This design was run with modified .lib files in place of the original ASAP7 PDK's. Gate delays, capacitances and power were changed (see the excerpt below), so these are not the results of the original ASAP7. The PDK's .lef, .gds and wire RC files are unchanged.

==> src/rtl/calc_arbiter.sv <==
// rtl/calc_arbiter.sv - round-robin arbiter sharing one calculator core among NREQ clients
// Sequences IDLE -> ISSUE -> WAIT -> RESP with a watchdog on the core's completion strobe.
module calc_arbiter #(
    parameter int NREQ        = 4,
    parameter int W           = 8,
    parameter int FW          = 2,
    parameter int TIMEOUT_CYC = 16
) (
    input  logic                    clock_i,
    input  logic                    reset_i,
    input  logic [NREQ-1:0]         req_valid_i,
    input  logic [NREQ*W-1:0]       req_a_i,
    input  logic [NREQ*W-1:0]       req_b_i,
    input  logic [NREQ*FW-1:0]      req_fct_i,
    output logic [NREQ-1:0]         req_ready_o,
    output logic                    calc_start_o,
    output logic [W-1:0]            calc_a_o,
    output logic [W-1:0]            calc_b_o,
    output logic [FW-1:0]           calc_fct_o,
    output logic                    calc_abort_o,
    input  logic                    calc_done_i,
    input  logic [W-1:0]            calc_s_i,
    input  logic                    calc_signal_i,
    output logic                    resp_valid_o,
    input  logic                    resp_ready_i,
    output logic [$clog2(NREQ)-1:0] resp_id_o,
    output logic [W-1:0]            resp_s_o,
    output logic                    resp_signal_o,
    output logic                    resp_err_o,
    output logic                    busy_o
);

    localparam int IDW = $clog2(NREQ);
    localparam int IW1 = IDW + 1;
    localparam int TW  = $clog2(TIMEOUT_CYC);
    localparam logic [TW-1:0]  T_LAST  = TW'(TIMEOUT_CYC - 1);
    localparam logic [IDW-1:0] ID_LAST = IDW'(NREQ - 1);

    typedef enum logic [1:0] {
        S_IDLE  = 2'd0,
        S_ISSUE = 2'd1,
        S_WAIT  = 2'd2,
        S_RESP  = 2'd3
    } state_t;

    state_t         state;
    logic [IDW-1:0] ptr;
    logic [TW-1:0]  timer;

    logic           grant_any;
    logic [IDW-1:0] grant_id;
    logic [IDW-1:0] cand;
    logic [IW1-1:0] sum;
    logic [W-1:0]   sel_a;
    logic [W-1:0]   sel_b;
    logic [FW-1:0]  sel_fct;

    // Search ptr, ptr+1, ... wrapping at NREQ; the first asserted valid wins.
    always_comb begin
        grant_any = 1'b0;
        grant_id  = '0;
        cand      = '0;
        sum       = '0;
        for (int i = 0; i < NREQ; i++) begin
            sum = {1'b0, ptr} + IW1'(i);
            if (sum >= IW1'(NREQ)) begin
                sum = sum - IW1'(NREQ);
            end
            cand = sum[IDW-1:0];
            if (!grant_any && req_valid_i[cand]) begin
                grant_any = 1'b1;
                grant_id  = cand;
            end
        end
    end

    always_comb begin
        sel_a   = '0;
        sel_b   = '0;
        sel_fct = '0;
        for (int i = 0; i < NREQ; i++) begin
            if (grant_id == IDW'(i)) begin
                sel_a   = req_a_i[i*W +: W];
                sel_b   = req_b_i[i*W +: W];
                sel_fct = req_fct_i[i*FW +: FW];
            end
        end
    end

    always_comb begin
        req_ready_o = '0;
        if (state == S_IDLE && grant_any) begin
            req_ready_o[grant_id] = 1'b1;
        end
    end

    assign busy_o = (state != S_IDLE);

    always_ff @(posedge clock_i) begin
        if (reset_i) begin
            state         <= S_IDLE;
            ptr           <= '0;
            timer         <= '0;
            calc_start_o  <= 1'b0;
            calc_abort_o  <= 1'b0;
            calc_a_o      <= '0;
            calc_b_o      <= '0;
            calc_fct_o    <= '0;
            resp_valid_o  <= 1'b0;
            resp_id_o     <= '0;
            resp_s_o      <= '0;
            resp_signal_o <= 1'b0;
            resp_err_o    <= 1'b0;
        end else begin
            calc_start_o <= 1'b0;
            calc_abort_o <= 1'b0;
            case (state)
                S_IDLE: begin
                    if (grant_any) begin
                        calc_a_o     <= sel_a;
                        calc_b_o     <= sel_b;
                        calc_fct_o   <= sel_fct;
                        resp_id_o    <= grant_id;
                        calc_start_o <= 1'b1;
                        state        <= S_ISSUE;
                    end
                end
                S_ISSUE: begin
                    timer <= '0;
                    state <= S_WAIT;
                end
                S_WAIT: begin
                    // A completion in the final watchdog cycle still counts as success.
                    if (calc_done_i) begin
                        resp_s_o      <= calc_s_i;
                        resp_signal_o <= calc_signal_i;
                        resp_err_o    <= 1'b0;
                        resp_valid_o  <= 1'b1;
                        state         <= S_RESP;
                    end else if (timer == T_LAST) begin
                        resp_s_o      <= '0;
                        resp_signal_o <= 1'b0;
                        resp_err_o    <= 1'b1;
                        resp_valid_o  <= 1'b1;
                        calc_abort_o  <= 1'b1;
                        state         <= S_RESP;
                    end else begin
                        timer <= timer + TW'(1);
                    end
                end
                S_RESP: begin
                    if (resp_ready_i) begin
                        resp_valid_o <= 1'b0;
                        ptr          <= (resp_id_o == ID_LAST) ? '0 : resp_id_o + IDW'(1);
                        state        <= S_IDLE;
                    end
                end
                default: state <= S_IDLE;
            endcase
        end
    end

endmodule

==> config.mk <==
export PLATFORM = asap7
export DESIGN_NAME = calc_arbiter
export DESIGN_NICKNAME = d
export VERILOG_FILES = /design/src/rtl/calc_arbiter.sv
export SDC_FILE = /design/constraint.sdc
export NUM_CORES = 1
export LEC_CHECK = 0
export BC_NLDM_LIB_FILES = /design/modified/asap7sc7p5t_AO_RVT_FF_nldm_211120.lib /design/modified/asap7sc7p5t_INVBUF_RVT_FF_nldm_220122.lib /design/modified/asap7sc7p5t_OA_RVT_FF_nldm_211120.lib /design/modified/asap7sc7p5t_SIMPLE_RVT_FF_nldm_211120.lib /design/modified/asap7sc7p5t_SEQ_RVT_FF_nldm_220123.lib
export BUFFER_PORTS_ARGS = -buffer_cell BUFx3_ASAP7_75t_R
export CAP_MARGIN = 5
export CORE_AREA = 3 3 12.3 12.5
export CORNER = BC
export CTS_BUF_LIST = BUFx16f_ASAP7_75t_R
export DETAILED_ROUTE_END_ITERATION = 10
export DIE_AREA = 0 0 15.3 15.5
export PLACE_DENSITY = 0.81
export REMOVE_ABC_BUFFERS = 1
export SLEW_MARGIN = 20
export SYNTH_ARGS = -nofsm -noshare
export SYNTH_HDL_FRONTEND = slang
export SYNTH_SLANG_ARGS = --single-unit
==> constraint.sdc <==
# times in ps, capacitances in fF
create_clock -name clock_i -period 300 [get_ports clock_i]
set_clock_uncertainty 5 [all_clocks]
set_input_delay 45 -clock clock_i [delete_from_list [all_inputs] [get_ports clock_i]]
set_output_delay 45 -clock clock_i [all_outputs]
set_load 2 [all_outputs]
==> asap7_excerpts/config.mk <==
# From asap7/config.mk (excerpt)
# A value set with ?= is a default, which the design's own settings replace.
export DONT_USE_CELLS          = *x1p*_ASAP7* *xp*_ASAP7*
export DONT_USE_CELLS          += SDF* ICG*
export MIN_ROUTING_LAYER       ?= M2
export MIN_CLK_ROUTING_LAYER   ?= M4
export MAX_ROUTING_LAYER       ?= M7
==> asap7_excerpts/tech.lef <==
# From asap7/lef/asap7_tech_1x_201209.lef (excerpt)
LAYER M1
  TYPE ROUTING ;
  DIRECTION VERTICAL ;
  PITCH 0.036 ;
  WIDTH 0.018 ;
END M1
LAYER M2
  TYPE ROUTING ;
  DIRECTION HORIZONTAL ;
  WIDTH 0.018 ;
  PITCH 0.045 0.036 ;
END M2
LAYER M3
  TYPE ROUTING ;
  DIRECTION VERTICAL ;
  PITCH 0.036 ;
  WIDTH 0.018 ;
END M3
LAYER M4
  TYPE ROUTING ;
  DIRECTION HORIZONTAL ;
  PITCH 0.048 ;
  WIDTH 0.024 ;
END M4
LAYER M5
  TYPE ROUTING ;
  DIRECTION VERTICAL ;
  PITCH 0.048 ;
  WIDTH 0.024 ;
END M5
LAYER M6
  TYPE ROUTING ;
  DIRECTION HORIZONTAL ;
  PITCH 0.064 ;
  WIDTH 0.032 ;
END M6
LAYER M7
  TYPE ROUTING ;
  DIRECTION VERTICAL ;
  PITCH 0.064 ;
  WIDTH 0.032 ;
  TYPE ROUTING ;
  DIRECTION VERTICAL ;
END M7
# From asap7/lef/asap7sc7p5t_28_R_1x_220121a.lef (excerpt)
SITE asap7sc7p5t
  CLASS CORE ;
  SIZE 0.054 BY 0.270 ;
END asap7sc7p5t
==> asap7_excerpts/setRC.tcl <==
# From asap7/setRC.tcl (excerpt)
# kohm/um and fF/um, for estimates until the routed wires are extracted.
set_layer_rc -layer M2 -resistance 4.62311E-02 -capacitance 1.84542E-01
set_layer_rc -layer M3 -resistance 3.63251E-02 -capacitance 1.53955E-01
set_layer_rc -layer M4 -resistance 2.03083E-02 -capacitance 1.89434E-01
set_layer_rc -layer M5 -resistance 1.93005E-02 -capacitance 1.71593E-01
set_layer_rc -layer M6 -resistance 1.18619E-02 -capacitance 1.76146E-01
set_layer_rc -layer M7 -resistance 1.25311E-02 -capacitance 1.47030E-01
set_wire_rc -signal -resistance 3.23151E-02 -capacitance 1.73323E-01
set_wire_rc -clock -resistance 5.13971E-02 -capacitance 1.44549E-01
==> asap7_excerpts/modified/cells.lib <==
/* modified .lib: these are not the original PDK's values */
/* An excerpt, not the whole library; the values are the modified ones that the flow read. It holds,
   for a selection of cell families, the type with the most total area after synthesis (run 1). It
   also covers part of the worst setup path after synthesis (run 1). Delay tables are given for some
   arcs of that path, cut to the rows and columns near its slews and loads. Where several tables fit
   an arc's edges, the slowest sets its delay; tables that set no delay on this path are left out.
   Further tables are examples, with their first few index points only. All files have the units and
   conditions of the first. Other cells, attributes and tables are omitted. */
/* /design/modified/asap7sc7p5t_AO_RVT_FF_nldm_211120.lib (modified) */
library (asap7sc7p5t_AO_RVT_FF_nldm_211120) {
  delay_model : table_lookup;
  capacitive_load_unit (1,ff);
  leakage_power_unit : "1pW";
  time_unit : "1ps";
  voltage_unit : "1V";
  nom_voltage : 0.77;
  lu_table_template (delay_template_7x7_x1) {
    variable_1 : input_net_transition;
    variable_2 : total_output_net_capacitance;
  }
  power_lut_template (power_template_7x7_x1) {
    variable_1 : input_transition_time;
    variable_2 : total_output_net_capacitance;
  }
  cell (AO211x2_ASAP7_75t_R) {
    area : 0.23328;
    leakage_power () {
      value : 81.0784;
    }
    pin (Y) {
      direction : output;
      function : "(A1 * A2) + (B) + (C)";
      max_capacitance : 92.16;
      timing () {
        related_pin : "B";
        timing_sense : positive_unate;
        timing_type : combinational;
        when : "(A1 * !A2 * !C)";
        cell_rise (delay_template_7x7_x1) {
          index_1 ("5, 10");
          index_2 ("1.44, 2.88");
          values ( \
            "21.6992, 24.8908", \
            "23.4594, 26.6441" \
          );
        }
      }
      internal_power () {
        related_pin : "C";
        when : "(!A1 * !A2 * !B)";
        rise_power (power_template_7x7_x1) {
          index_1 ("5, 10, 20");
          index_2 ("1.44, 2.88, 5.76");
          values ( \
            "0.167842, 0.176084, 0.186254", \
            "0.158125, 0.165765, 0.175919", \
            "0.149371, 0.154363, 0.162031" \
          );
        }
      }
    }
    pin (A1) {
      direction : input;
      capacitance : 0.73929;
    }
    pin (A2) {
      direction : input;
      capacitance : 0.700546;
    }
    pin (B) {
      direction : input;
      capacitance : 0.6688;
    }
    pin (C) {
      direction : input;
      capacitance : 0.698608;
    }
  }
}
/* /design/modified/asap7sc7p5t_INVBUF_RVT_FF_nldm_220122.lib (modified) */
library (asap7sc7p5t_INVBUF_RVT_FF_nldm_211120) {
  lu_table_template (delay_template_7x7_x1) {
    variable_1 : input_net_transition;
    variable_2 : total_output_net_capacitance;
  }
  cell (BUFx2_ASAP7_75t_R) {
    area : 0.0729;
    leakage_power () {
      value : 46.9684;
    }
    pin (Y) {
      direction : output;
      function : "A";
      max_capacitance : 92.16;
      timing () {
        related_pin : "A";
        timing_sense : positive_unate;
        timing_type : combinational;
        cell_rise (delay_template_7x7_x1) {
          index_1 ("10, 20, 40");
          index_2 ("5.76, 11.52, 23.04");
          values ( \
            "25.9819, 35.6801, 54.7435", \
            "29.3668, 39.0636, 58.1405", \
            "34.1134, 43.9027, 62.988" \
          );
        }
      }
    }
    pin (A) {
      direction : input;
      capacitance : 0.605894;
    }
  }
  cell (INVx1_ASAP7_75t_R) {
    area : 0.04374;
    leakage_power () {
      value : 23.1575;
    }
    pin (Y) {
      direction : output;
      function : "!A";
      max_capacitance : 46.08;
      timing () {
        related_pin : "A";
        timing_sense : negative_unate;
        timing_type : combinational;
        cell_rise (delay_template_7x7_x1) {
          index_1 ("40, 80, 160");
          index_2 ("0.72, 1.44");
          values ( \
            "12.3934, 16.4632", \
            "16.6577, 22.2455", \
            "22.869, 30.2867" \
          );
        }
      }
    }
    pin (A) {
      direction : input;
      capacitance : 0.546973;
    }
  }
}
/* /design/modified/asap7sc7p5t_OA_RVT_FF_nldm_211120.lib (modified) */
library (asap7sc7p5t_OA_RVT_FF_nldm_211120) {
  lu_table_template (delay_template_7x7_x1) {
    variable_1 : input_net_transition;
    variable_2 : total_output_net_capacitance;
  }
  power_lut_template (power_template_7x7_x1) {
    variable_1 : input_transition_time;
    variable_2 : total_output_net_capacitance;
  }
  cell (OA211x2_ASAP7_75t_R) {
    area : 0.11664;
    leakage_power () {
      value : 109.87;
    }
    pin (Y) {
      direction : output;
      function : "(A1 * B * C) + (A2 * B * C)";
      max_capacitance : 92.16;
      internal_power () {
        related_pin : "C";
        when : "(!A1 * A2 * B)";
        rise_power (power_template_7x7_x1) {
          index_1 ("5, 10");
          index_2 ("1.44, 2.88, 5.76");
          values ( \
            "0.140285, 0.143953, 0.149597", \
            "0.138984, 0.142527, 0.148221" \
          );
        }
      }
    }
    pin (A1) {
      direction : input;
      capacitance : 0.378816;
    }
    pin (A2) {
      direction : input;
      capacitance : 0.399293;
    }
    pin (B) {
      direction : input;
      capacitance : 0.305912;
    }
    pin (C) {
      direction : input;
      capacitance : 0.313083;
    }
  }
  cell (OA31x2_ASAP7_75t_R) {
    area : 0.2187;
    pin (Y) {
      direction : output;
      function : "(A1 * B1) + (A2 * B1) + (A3 * B1)";
      max_capacitance : 92.16;
      timing () {
        related_pin : "A1";
        timing_sense : positive_unate;
        timing_type : combinational;
        cell_rise (delay_template_7x7_x1) {
          index_1 ("20, 40, 80");
          index_2 ("1.44, 2.88, 5.76");
          values ( \
            "28.8817, 32.0591, 37.3513", \
            "35.1795, 38.2817, 43.3677", \
            "43.5586, 46.8328, 52.2406" \
          );
        }
      }
    }
    pin (A1) {
      direction : input;
      capacitance : 0.683801;
    }
    pin (A2) {
      direction : input;
      capacitance : 0.686816;
    }
    pin (A3) {
      direction : input;
      capacitance : 0.811083;
    }
    pin (B1) {
      direction : input;
      capacitance : 0.389315;
    }
  }
}
/* /design/modified/asap7sc7p5t_SIMPLE_RVT_FF_nldm_211120.lib (modified) */
library (asap7sc7p5t_SIMPLE_RVT_FF_nldm_250407) {
  lu_table_template (delay_template_7x7) {
    variable_1 : input_net_transition;
    variable_2 : total_output_net_capacitance;
  }
  cell (AND2x2_ASAP7_75t_R) {
    area : 0.08748;
    cell_leakage_power : 83.1644;
    leakage_power () {
      value : 83.1644;
    }
    pin (Y) {
      direction : output;
      function : "(A * B)";
      max_capacitance : 92.16;
    }
    pin (A) {
      direction : input;
      capacitance : 0.588148;
    }
    pin (B) {
      direction : input;
      capacitance : 0.600091;
    }
  }
  cell (AND4x1_ASAP7_75t_R) {
    area : 0.10206;
    pin (Y) {
      direction : output;
      function : "(A * B * C * D)";
      max_capacitance : 46.08;
      timing () {
        related_pin : "B";
        timing_sense : positive_unate;
        timing_type : combinational;
        cell_rise (delay_template_7x7) {
          index_1 ("10, 20, 40");
          index_2 ("0.72, 1.44");
          values ( \
            "25.7102, 29.2021", \
            "28.0923, 31.5768", \
            "31.8461, 35.4309" \
          );
        }
      }
    }
    pin (A) {
      direction : input;
      capacitance : 0.683894;
    }
    pin (B) {
      direction : input;
      capacitance : 0.638413;
    }
    pin (C) {
      direction : input;
      capacitance : 0.636595;
    }
    pin (D) {
      direction : input;
      capacitance : 0.655258;
    }
  }
  cell (NAND2x1_ASAP7_75t_R) {
    area : 0.08748;
    cell_leakage_power : 37.9719;
    leakage_power () {
      value : 37.9719;
    }
    pin (Y) {
      direction : output;
      function : "(!A) + (!B)";
      max_capacitance : 46.08;
      timing () {
        related_pin : "A";
        timing_sense : negative_unate;
        timing_type : combinational;
        cell_rise (delay_template_7x7) {
          index_1 ("5, 10");
          index_2 ("0.72, 1.44, 2.88");
          values ( \
            "6.4366, 8.09848, 11.3289", \
            "7.797, 9.46881, 12.7212" \
          );
        }
      }
    }
    pin (A) {
      direction : input;
      capacitance : 1.08977;
    }
    pin (B) {
      direction : input;
      capacitance : 1.09136;
    }
  }
  cell (NOR2x1_ASAP7_75t_R) {
    area : 0.08748;
    cell_leakage_power : 39.9094;
    leakage_power () {
      value : 39.9094;
    }
    pin (Y) {
      direction : output;
      function : "(!A * !B)";
      max_capacitance : 46.08;
      timing () {
        related_pin : "A";
        timing_sense : negative_unate;
        timing_type : combinational;
        cell_rise (delay_template_7x7) {
          index_1 ("5, 10, 20");
          index_2 ("0.72, 1.44, 2.88");
          values ( \
            "7.41358, 9.47765, 13.5147", \
            "8.74522, 10.8752, 14.9324", \
            "10.4608, 13.0003, 17.5085" \
          );
        }
      }
    }
    pin (A) {
      direction : input;
      capacitance : 0.99139;
    }
    pin (B) {
      direction : input;
      capacitance : 1.00481;
    }
  }
  cell (OR4x1_ASAP7_75t_R) {
    area : 0.10206;
    cell_leakage_power : 57.3637;
    leakage_power () {
      value : 57.3637;
    }
    pin (Y) {
      direction : output;
      function : "(A) + (B) + (C) + (D)";
      max_capacitance : 46.08;
      timing () {
        related_pin : "A";
        timing_sense : positive_unate;
        timing_type : combinational;
        cell_rise (delay_template_7x7) {
          index_1 ("5, 10, 20");
          index_2 ("0.72, 1.44, 2.88");
          values ( \
            "8.9615, 10.8118, 14.2819", \
            "10.2419, 12.0945, 15.5747", \
            "12.007, 13.8965, 17.4064" \
          );
        }
      }
    }
    pin (A) {
      direction : input;
      capacitance : 0.643791;
    }
    pin (B) {
      direction : input;
      capacitance : 0.601372;
    }
    pin (C) {
      direction : input;
      capacitance : 0.600087;
    }
    pin (D) {
      direction : input;
      capacitance : 0.617834;
    }
  }
  cell (XOR2x2_ASAP7_75t_R) {
    area : 0.16038;
    cell_leakage_power : 148.257;
    leakage_power () {
      value : 148.257;
    }
    pin (Y) {
      direction : output;
      function : "(A * !B) + (!A * B)";
      max_capacitance : 92.16;
      timing () {
        related_pin : "A";
        timing_sense : non_unate;
        timing_type : combinational;
        cell_rise (delay_template_7x7) {
          index_1 ("5, 10, 20");
          index_2 ("1.44, 2.88, 5.76");
          values ( \
            "29.3386, 32.6221, 38.2116", \
            "31.2022, 34.491, 40.0794", \
            "34.4434, 37.7349, 43.3268" \
          );
        }
      }
    }
    pin (A) {
      direction : input;
      capacitance : 0.816577;
    }
    pin (B) {
      direction : input;
      capacitance : 0.887027;
    }
  }
}
/* /design/modified/asap7sc7p5t_SEQ_RVT_FF_nldm_220123.lib (modified) */
library (asap7sc7p5t_SEQ_RVT_FF_nldm_220123) {
  lu_table_template (delay_template_7x7) {
    variable_1 : input_net_transition;
    variable_2 : total_output_net_capacitance;
  }
  power_lut_template (passive_power_template_7x1) {
    variable_1 : input_transition_time;
  }
  cell (DFFHQNx1_ASAP7_75t_R) {
    area : 0.2916;
    leakage_power () {
      value : 108.503;
    }
    pin (QN) {
      direction : output;
      function : "IQN";
      max_capacitance : 46.08;
      timing () {
        related_pin : "CLK";
        timing_sense : non_unate;
        timing_type : rising_edge;
        cell_fall (delay_template_7x7) {
          index_1 ("5, 10");
          index_2 ("2.88, 5.76, 11.52");
          values ( \
            "56.1134, 68.0744, 88.0242", \
            "58.1783, 70.1379, 90.0678" \
          );
        }
      }
    }
    pin (CLK) {
      direction : input;
      capacitance : 0.480249;
      internal_power () {
        when : "(!D * !QN)";
        fall_power (passive_power_template_7x1) {
          index_1 ("5, 10");
          values ( \
            "0.751836, 0.745767" \
          );
        }
      }
    }
    pin (D) {
      direction : input;
      capacitance : 0.571642;
    }
    ff (IQN,IQNN) {
      clocked_on : "CLK";
      next_state : "!D";
    }
  }
}
Results with the modified .lib:
---- The excerpt's cells in the synthesized netlist (run 1) ----
cells by type
  cell                           count  area of all instances (um2)
  DFFHQNx1                       41     11.956
  OA211x2                        42     4.899
  OA31x2                         18     3.937
  AO211x2                        15     3.499
  INVx1                          50     2.187
  BUFx2                          28     2.041
  NOR2x1                         22     1.925
  AND2x2                         15     1.312
  OR4x1                          5      0.510
  NAND2x1                        5      0.437
  AND4x1                         2      0.204
  XOR2x2                         1      0.160
  types not in the excerpt (14)  92     9.608
  all cells                      336    42.676

---- Worst setup path after synthesis (run 1), arc by arc ----
Ideal clock, no wire load.
launch
  path kind ............................... register -> register
  clock arrival at the launching flip-flop .. 0.0 ps
arc by arc
  cell      timing arc  edges         input transition (ps)  fanout  output load (fF)  arc delay (ps)
  DFFHQNx1  CLK to QN   rise to fall  0.0                    7       4.55              61.0
  INVx1     A to Y      fall to rise  43.9                   2       1.32              16.3
  AND4x1    B to Y      rise to rise  19.8                   1       0.61              27.5
  BUFx2     A to Y      rise to rise  11.9                   10      6.62              28.1
  BUFx2     A to Y      rise to rise  28.1                   10      6.71              32.9
  OA31x2    A1 to Y     rise to rise  28.9                   1       0.45              29.5
  OA21x2    A2 to Y     rise to rise  8.1                    1       0.66              16.7
  AO211x2   B to Y      rise to rise  7.4                    1       0.57              20.6
at the end point
  arrival time ............................ 232.6 ps
  required time ........................... 274.3 ps
  path slack .............................. 41.7 ps

Results with the modified .lib:
==> metrics.txt, run 1 <==
die area approximately 240 sq um; share of cells above drive strength 1 0.5995; Iteration-0 DRC Markers between 90 and 100; Worst EP required 250 ps; CTS H-tree lvls 2; Num CTS Buffers 5; Peak Freq ~3.5 GHz; post-synthesis cell type count 26; Initial Utilization 0.5034; Area contributors post-synth DFFHQNx1 28%, OA211x2 11%, OA31x2 9.2%; syn_area_per_cell approximately 0.13 sq um; Die H 15.50 um; row count 34; class of the worst hold path in2reg; M3 wire len 556 um; vias per std cell around 7.2; Nets 530; critical path type reg2out; Boundary Pins 127; Least-Margin Pin Slew a little over 80 ps; CTS tree done; Max Root-Sink Buffers 2; insertion delay to the later sink of the worst-skew pair ~41 ps; synthesized cell area 42.68 sq um; CTS clk-pin slew, worst paths between 10 and 15 ps; worst-path maximum fanout 16; status finished clean; TNS Setup 0 ps; Warnings, synthesis 1; ANT nets after route 0; Hold-fix buffers, CTS 0; Final Setup Violations 0; Yosys top cell area share 0.2802; Final min period around 290 ps; RSZ-0062 raised after global routing no; Worst EP arrival 239 ps; clk root buf BUFx16f; routability cong. approximately 0.55; power per cell area approximately 12000 nW/um^2; WL M2 around 380 um; final cycle utilization of the critical path 0.9623; Critical Path End Type output pin; largest net degree at the start of global routing 38; Final Hold Slack ~14 ps; setup ws final 11.30 ps; cts repair resizes 0; DR pass1 iterations 4; M4 Routed Length approximately 180 um; Slew Limit Fails 0; DRT Wirelength 1300 um; Final HPWL DP just over 1000 um; MaxCap Viol Count 0; Total Routing Usage GR 0.06322; chip width 15.30 um; top cells by count, synth 50 x INVx1, 42 x OA211x2, 41 x DFFHQNx1, 28 x BUFx2, 26 x OA21x2; sequential element share of the synthesized area 0.2802; top_reg_cell synth DFFHQNx1; ANT cells 0; DR vias ~3700; clock sinks 41; most common cell in the synthesized netlist INVx1; FILL cells about 460; relative slew slack 0.7441; Area after DPL 53.32 sq um; pre-CTS WS around 46 ps; Core Area around 85 sq um; Leak Pwr between 20 and 30 nW; DR WL/cell ~2.5 um; first-pass GRT wire length approximately 1900 um; Gate Count Post-Synth approximately 340; WHS Path Cells 2; register bit total from synthesis 41; total grt overflow 0; vias in the first global route roughly 3400; IO buf count ~130; Setup Buffers After CTS 0; final hold vios 0; drc violations 0; r2r setup slk around 47 ps; area growth from synthesis to final layout 30.34%; VDD IR max between 3 and 4 mV; FF-to-FF path depth 6; Yosys top cell by area DFFHQNx1; Startpoint Class register; design area about 56 sq um; async set or reset register ratio after synthesis 0
cells in the final DEF (no fill, tap or decap), drive strengths merged, types with 5 or more instances in the layout:
master | synthesis | final
OR4 | 5 | 5
AO32 | 9 | 9
AND2 | 15 | 15
AO211 | 15 | 15
OA21 | 26 | 26
AO21 | 25 | 25
NOR2 | 22 | 22
NAND2 | 5 | 5
OA211 | 42 | 43
BUF | 36 | 139
AO221 | 5 | 5
INV | 51 | 53
AND3 | 8 | 8
OA31 | 18 | 18
DFFHQN | 41 | 41
routing by layer:
| layer | global-route usage | vias to the layer above |
|---|---|---|
| M4 | 0.03333 | 97 |
| M5 | 0.05349 | 2 |
| M1 | - | 1410 |
| M6 | 0 | 0 |
| M2 | 0.1132 | 1875 |
| M3 | 0.1134 | 268 |
| M7 | 0 | - |
path summary, 6_finish.rpt:
check	startpoint	end
max	ptr[0]$_SDFFE_PP0P_	req_ready_o[3]
min	reset_i	timer[1]$_SDFFE_PP0P_
max reg2reg	ptr[1]$_SDFFE_PP0P_	calc_b_o[7]$_SDFFE_PP0P_
min reg2reg	resp_valid_o$_SDFFE_PP0P_	resp_valid_o$_SDFFE_PP0P_
cell families after synthesis:
family                 after synthesis  synth area share
AO/OA/AOI/OAI                      145            0.4619
XOR/XNOR                             1          0.003758
buffers and inverters               87            0.1244
flip-flops                          41            0.2802
AND/OR/NAND/NOR                     62            0.1298
power breakdown:
group / leakage, nW / internal [W] / switching (W)
registers: 4.84 / 0.000249 / 0.0000146
clock network: 1.16 / 0.000137 / 0.0000924
logic: 19.5 / 0.0000955 / 0.0000904
total: 25.5 / 0.000482 / 0.000197
layout make-up:
type	instances	area, sq um	share of cell area
Multi-Input combinational cell	209	25.59	0.4600
Sequential cell	41	11.97	0.2152
Timing Repair Buffer	133	11.69	0.2102
Inverter	51	2.274	0.04089
Tap cell	68	1.983	0.03565
Clock buffer	6	1.925	0.03460
Clock inverter	2	0.1895	0.003408
registers in the layout, summed over array words and instances (netlist names):
name and cells:
calc_start_o 1, timer 4, calc_a_o 8, resp_s_o 8, calc_b_o 8, resp_valid_o 1
calc_abort_o 1, state 2, resp_id_o 2, ptr 2, resp_signal_o 1, resp_err_o 1
calc_fct_o 2
worst max-delay path, cell delays in order (launching register included):
cell and delay [ps]:
DFFHQNx1 70, AO21x1 52, OA21x2 32, AND3x1 22, BUFx3 19
metrics by stage:
stage / cells / power, W / utilization
5_1_grt: 510 / 0.0006995 / 0.6562
3_3_place_gp: 501 / 0.0004543 / 0.6290
2_1_floorplan: 300 / 0.0003817 / -
4_1_cts: 509 / 0.0006813 / 0.6539
6_report: 510 / 0.0006791 / 0.6562
3_5_place_dp: 501 / 0.0004563 / 0.6290
No activity file was read; power rests on OpenSTA's default activity.
==> inputs of run 2 (changes only) <==
==> config.mk (replaced) <==
export PLATFORM = asap7
export DESIGN_NAME = calc_arbiter
export DESIGN_NICKNAME = d
export VERILOG_FILES = /design/src/rtl/calc_arbiter.sv
export SDC_FILE = /design/constraint.sdc
export NUM_CORES = 1
export LEC_CHECK = 0
export BC_NLDM_LIB_FILES = /design/modified/asap7sc7p5t_AO_RVT_FF_nldm_211120.lib /design/modified/asap7sc7p5t_INVBUF_RVT_FF_nldm_220122.lib /design/modified/asap7sc7p5t_OA_RVT_FF_nldm_211120.lib /design/modified/asap7sc7p5t_SIMPLE_RVT_FF_nldm_211120.lib /design/modified/asap7sc7p5t_SEQ_RVT_FF_nldm_220123.lib
export BUFFER_PORTS_ARGS = -buffer_cell BUFx3_ASAP7_75t_R
export CAP_MARGIN = 5
export CORE_AREA = 3 3 12.2 12.4
export CORNER = BC
export CTS_BUF_LIST = BUFx8_ASAP7_75t_R
export DETAILED_ROUTE_END_ITERATION = 10
export DIE_AREA = 0 0 15.2 15.4
export PLACE_DENSITY = 0.82
export REMOVE_ABC_BUFFERS = 1
export SLEW_MARGIN = 10
export SYNTH_ARGS = -nofsm -noshare
export SYNTH_HDL_FRONTEND = slang
export SYNTH_SLANG_ARGS = --single-unit
Results with the modified .lib:
==> run 2 against run 1 <==
Total power fell by 14%. Hold slack got worse by 7.6 ps. Sequential cell count did not move. Via count rose by 0.68%. Die area fell by 1.3%.
==> metrics.txt, run 2 (synthesis gave the netlist of run 1 again) <==
status finished clean; CP cell instances AND3x1 > AO221x1 > OR3x2 > AND3x1 > BUFx3; Core Area 81.31 sq um; crit path buf inv count 1; die area roughly 230 sq um; area growth from synthesis to final layout 28.36%; Seq. cell area between 10 and 15 sq um; vias in the first global route between 3000 and 4000; clock sinks roughly 40; Hold-fix buffers, CTS 0; Top Family by Delay on Critical Path simple AND/OR/NAND/NOR gates; worst-path maximum fanout 11; VDD IR max roughly 4 mV; MaxCap Viol Count 0; routability cong. approximately 0.54; final hold vios 0; TNS Setup 0 ps; critical path type reg2out; row count 33; Final Hold Slack around 6.6 ps; multi-input gate area in the final layout about 26 sq um; ANT cells 0; Max Root-Sink Buffers 2; largest net degree at the start of global routing 27; Critical Path End Type output pin; Slew Limit Fails 0; Iteration-0 DRC Markers 92; Total Routing Usage GR 0.06413; power per cell area about 11000 nW/um^2; CTS H-tree lvls 2; class of the worst hold path in2reg; Worst EP arrival 240 ps; CP max stage cell DFFHQNx2; total grt overflow 0; Area after DPL around 53 sq um; relative slew slack 0.7663; Num CTS Buffers 5; Final HPWL DP slightly above 1000 um; CTS tree done; CTS clk-pin slew, worst paths around 16 ps; Worst path most repeated cell AND3x1; first-pass GRT wire length between 1500 and 2000 um; Die H around 15 um; biggest regs calc_a_o (8), calc_b_o (8), resp_s_o (8); IO buf count 126; DR WL/cell 2.547 um; Peak Freq around 3.5 GHz; Final Setup Violations 0; Boundary Pins 127; Worst EP required 250 ps; drc violations 0; Startpoint Class register; Initial Utilization 0.5248; RSZ-0062 raised after global routing no; most common cell after layout, fill and taps aside BUFx3; DR pass1 iterations 4; insertion delay to the later sink of the worst-skew pair ~47 ps; M3 wire len 548 um; ANT nets after route 0; DRT Wirelength 1299 um; vias per std cell a little over 7; share of cells above drive strength 1 0.6036; clk root buf BUFx8; M4 Routed Length 193 um; final cycle utilization of the critical path 0.9653; Final min period 289.6 ps; most frequent cells in the layout 134 x BUFx3, 51 x INVx1, 43 x OA211x2; crit-path max cell delay 70 ps; WL M2 366 um; design area between 50 and 60 sq um; DR vias between 3000 and 4000; chip width around 15 um; FILL cells approximately 450; Nets ~530; Leak Pwr around 25 nW; Least-Margin Pin Slew ~75 ps
==> run 2: repair_timing <==
| action | in CTS | in global routing |
|---|---|---|
| endpoints found under the setup margin | 2 | 4 |
| setup buffers | 0 | 2 |
| hold endpoints to repair | 0 | 0 |
| gates cloned | 1 | 0 |
| pin swaps | 1 | 0 |
| gates resized for setup | 2 | 2 |
==> run 2: final cells by class <==
type | instances | share of cell area
Clock buffer | 5 | 0.01597
Clock inverter | 3 | 0.004525
Inverter | 51 | 0.04152
Multi-Input combinational cell | 209 | 0.4674
Sequential cell | 41 | 0.2188
Tap cell | 66 | 0.03513
Timing Repair Buffer | 135 | 0.2167
==> run 2: worst paths after layout <==
kind	start	to	slack, ps	cells past startpoint
max	ptr[0]$_SDFFE_PP0P_	req_ready_o[0]	10	5
min	reset_i	timer[2]$_SDFFE_PP0P_	7	2
max reg2reg	ptr[1]$_SDFFE_PP0P_	calc_b_o[1]$_SDFFE_PP0P_	46	6
min reg2reg	resp_err_o$_SDFFE_PP0P_	resp_err_o$_SDFFE_PP0P_	57	2
==> run 2: routing by layer <==
layer	track usage	up-vias	share of wire
M1	-	1414	-
M2	0.1125	1873	0.28
M3	0.1158	286	0.42
M4	0.03413	96	0.15
M5	0.05568	4	0.15
M6	0	4	0
M7	0	-	0
==> run 2: per-stage QoR <==
stage	total power (W)	util	setup slack [ps]	instances
3_5_place_dp	0.0004567	0.6550	47.59	499
2_1_floorplan	0.0003817	-	12.01	300
3_3_place_gp	0.0004543	0.6550	51.04	499
6_report	0.0005823	0.6737	10.40	510
5_1_grt	0.0006024	0.6737	3.026	510
4_1_cts	0.0005856	0.6706	1.180	508
==> run 2: power breakdown <==
part	internal [W]	leakage [nW]	switching, W	total [W]
clock network	0.0000601	0.538	0.0000727	0.000133
logic	0.0000959	19.7	0.0000908	0.000187
registers	0.000248	4.88	0.0000147	0.000263
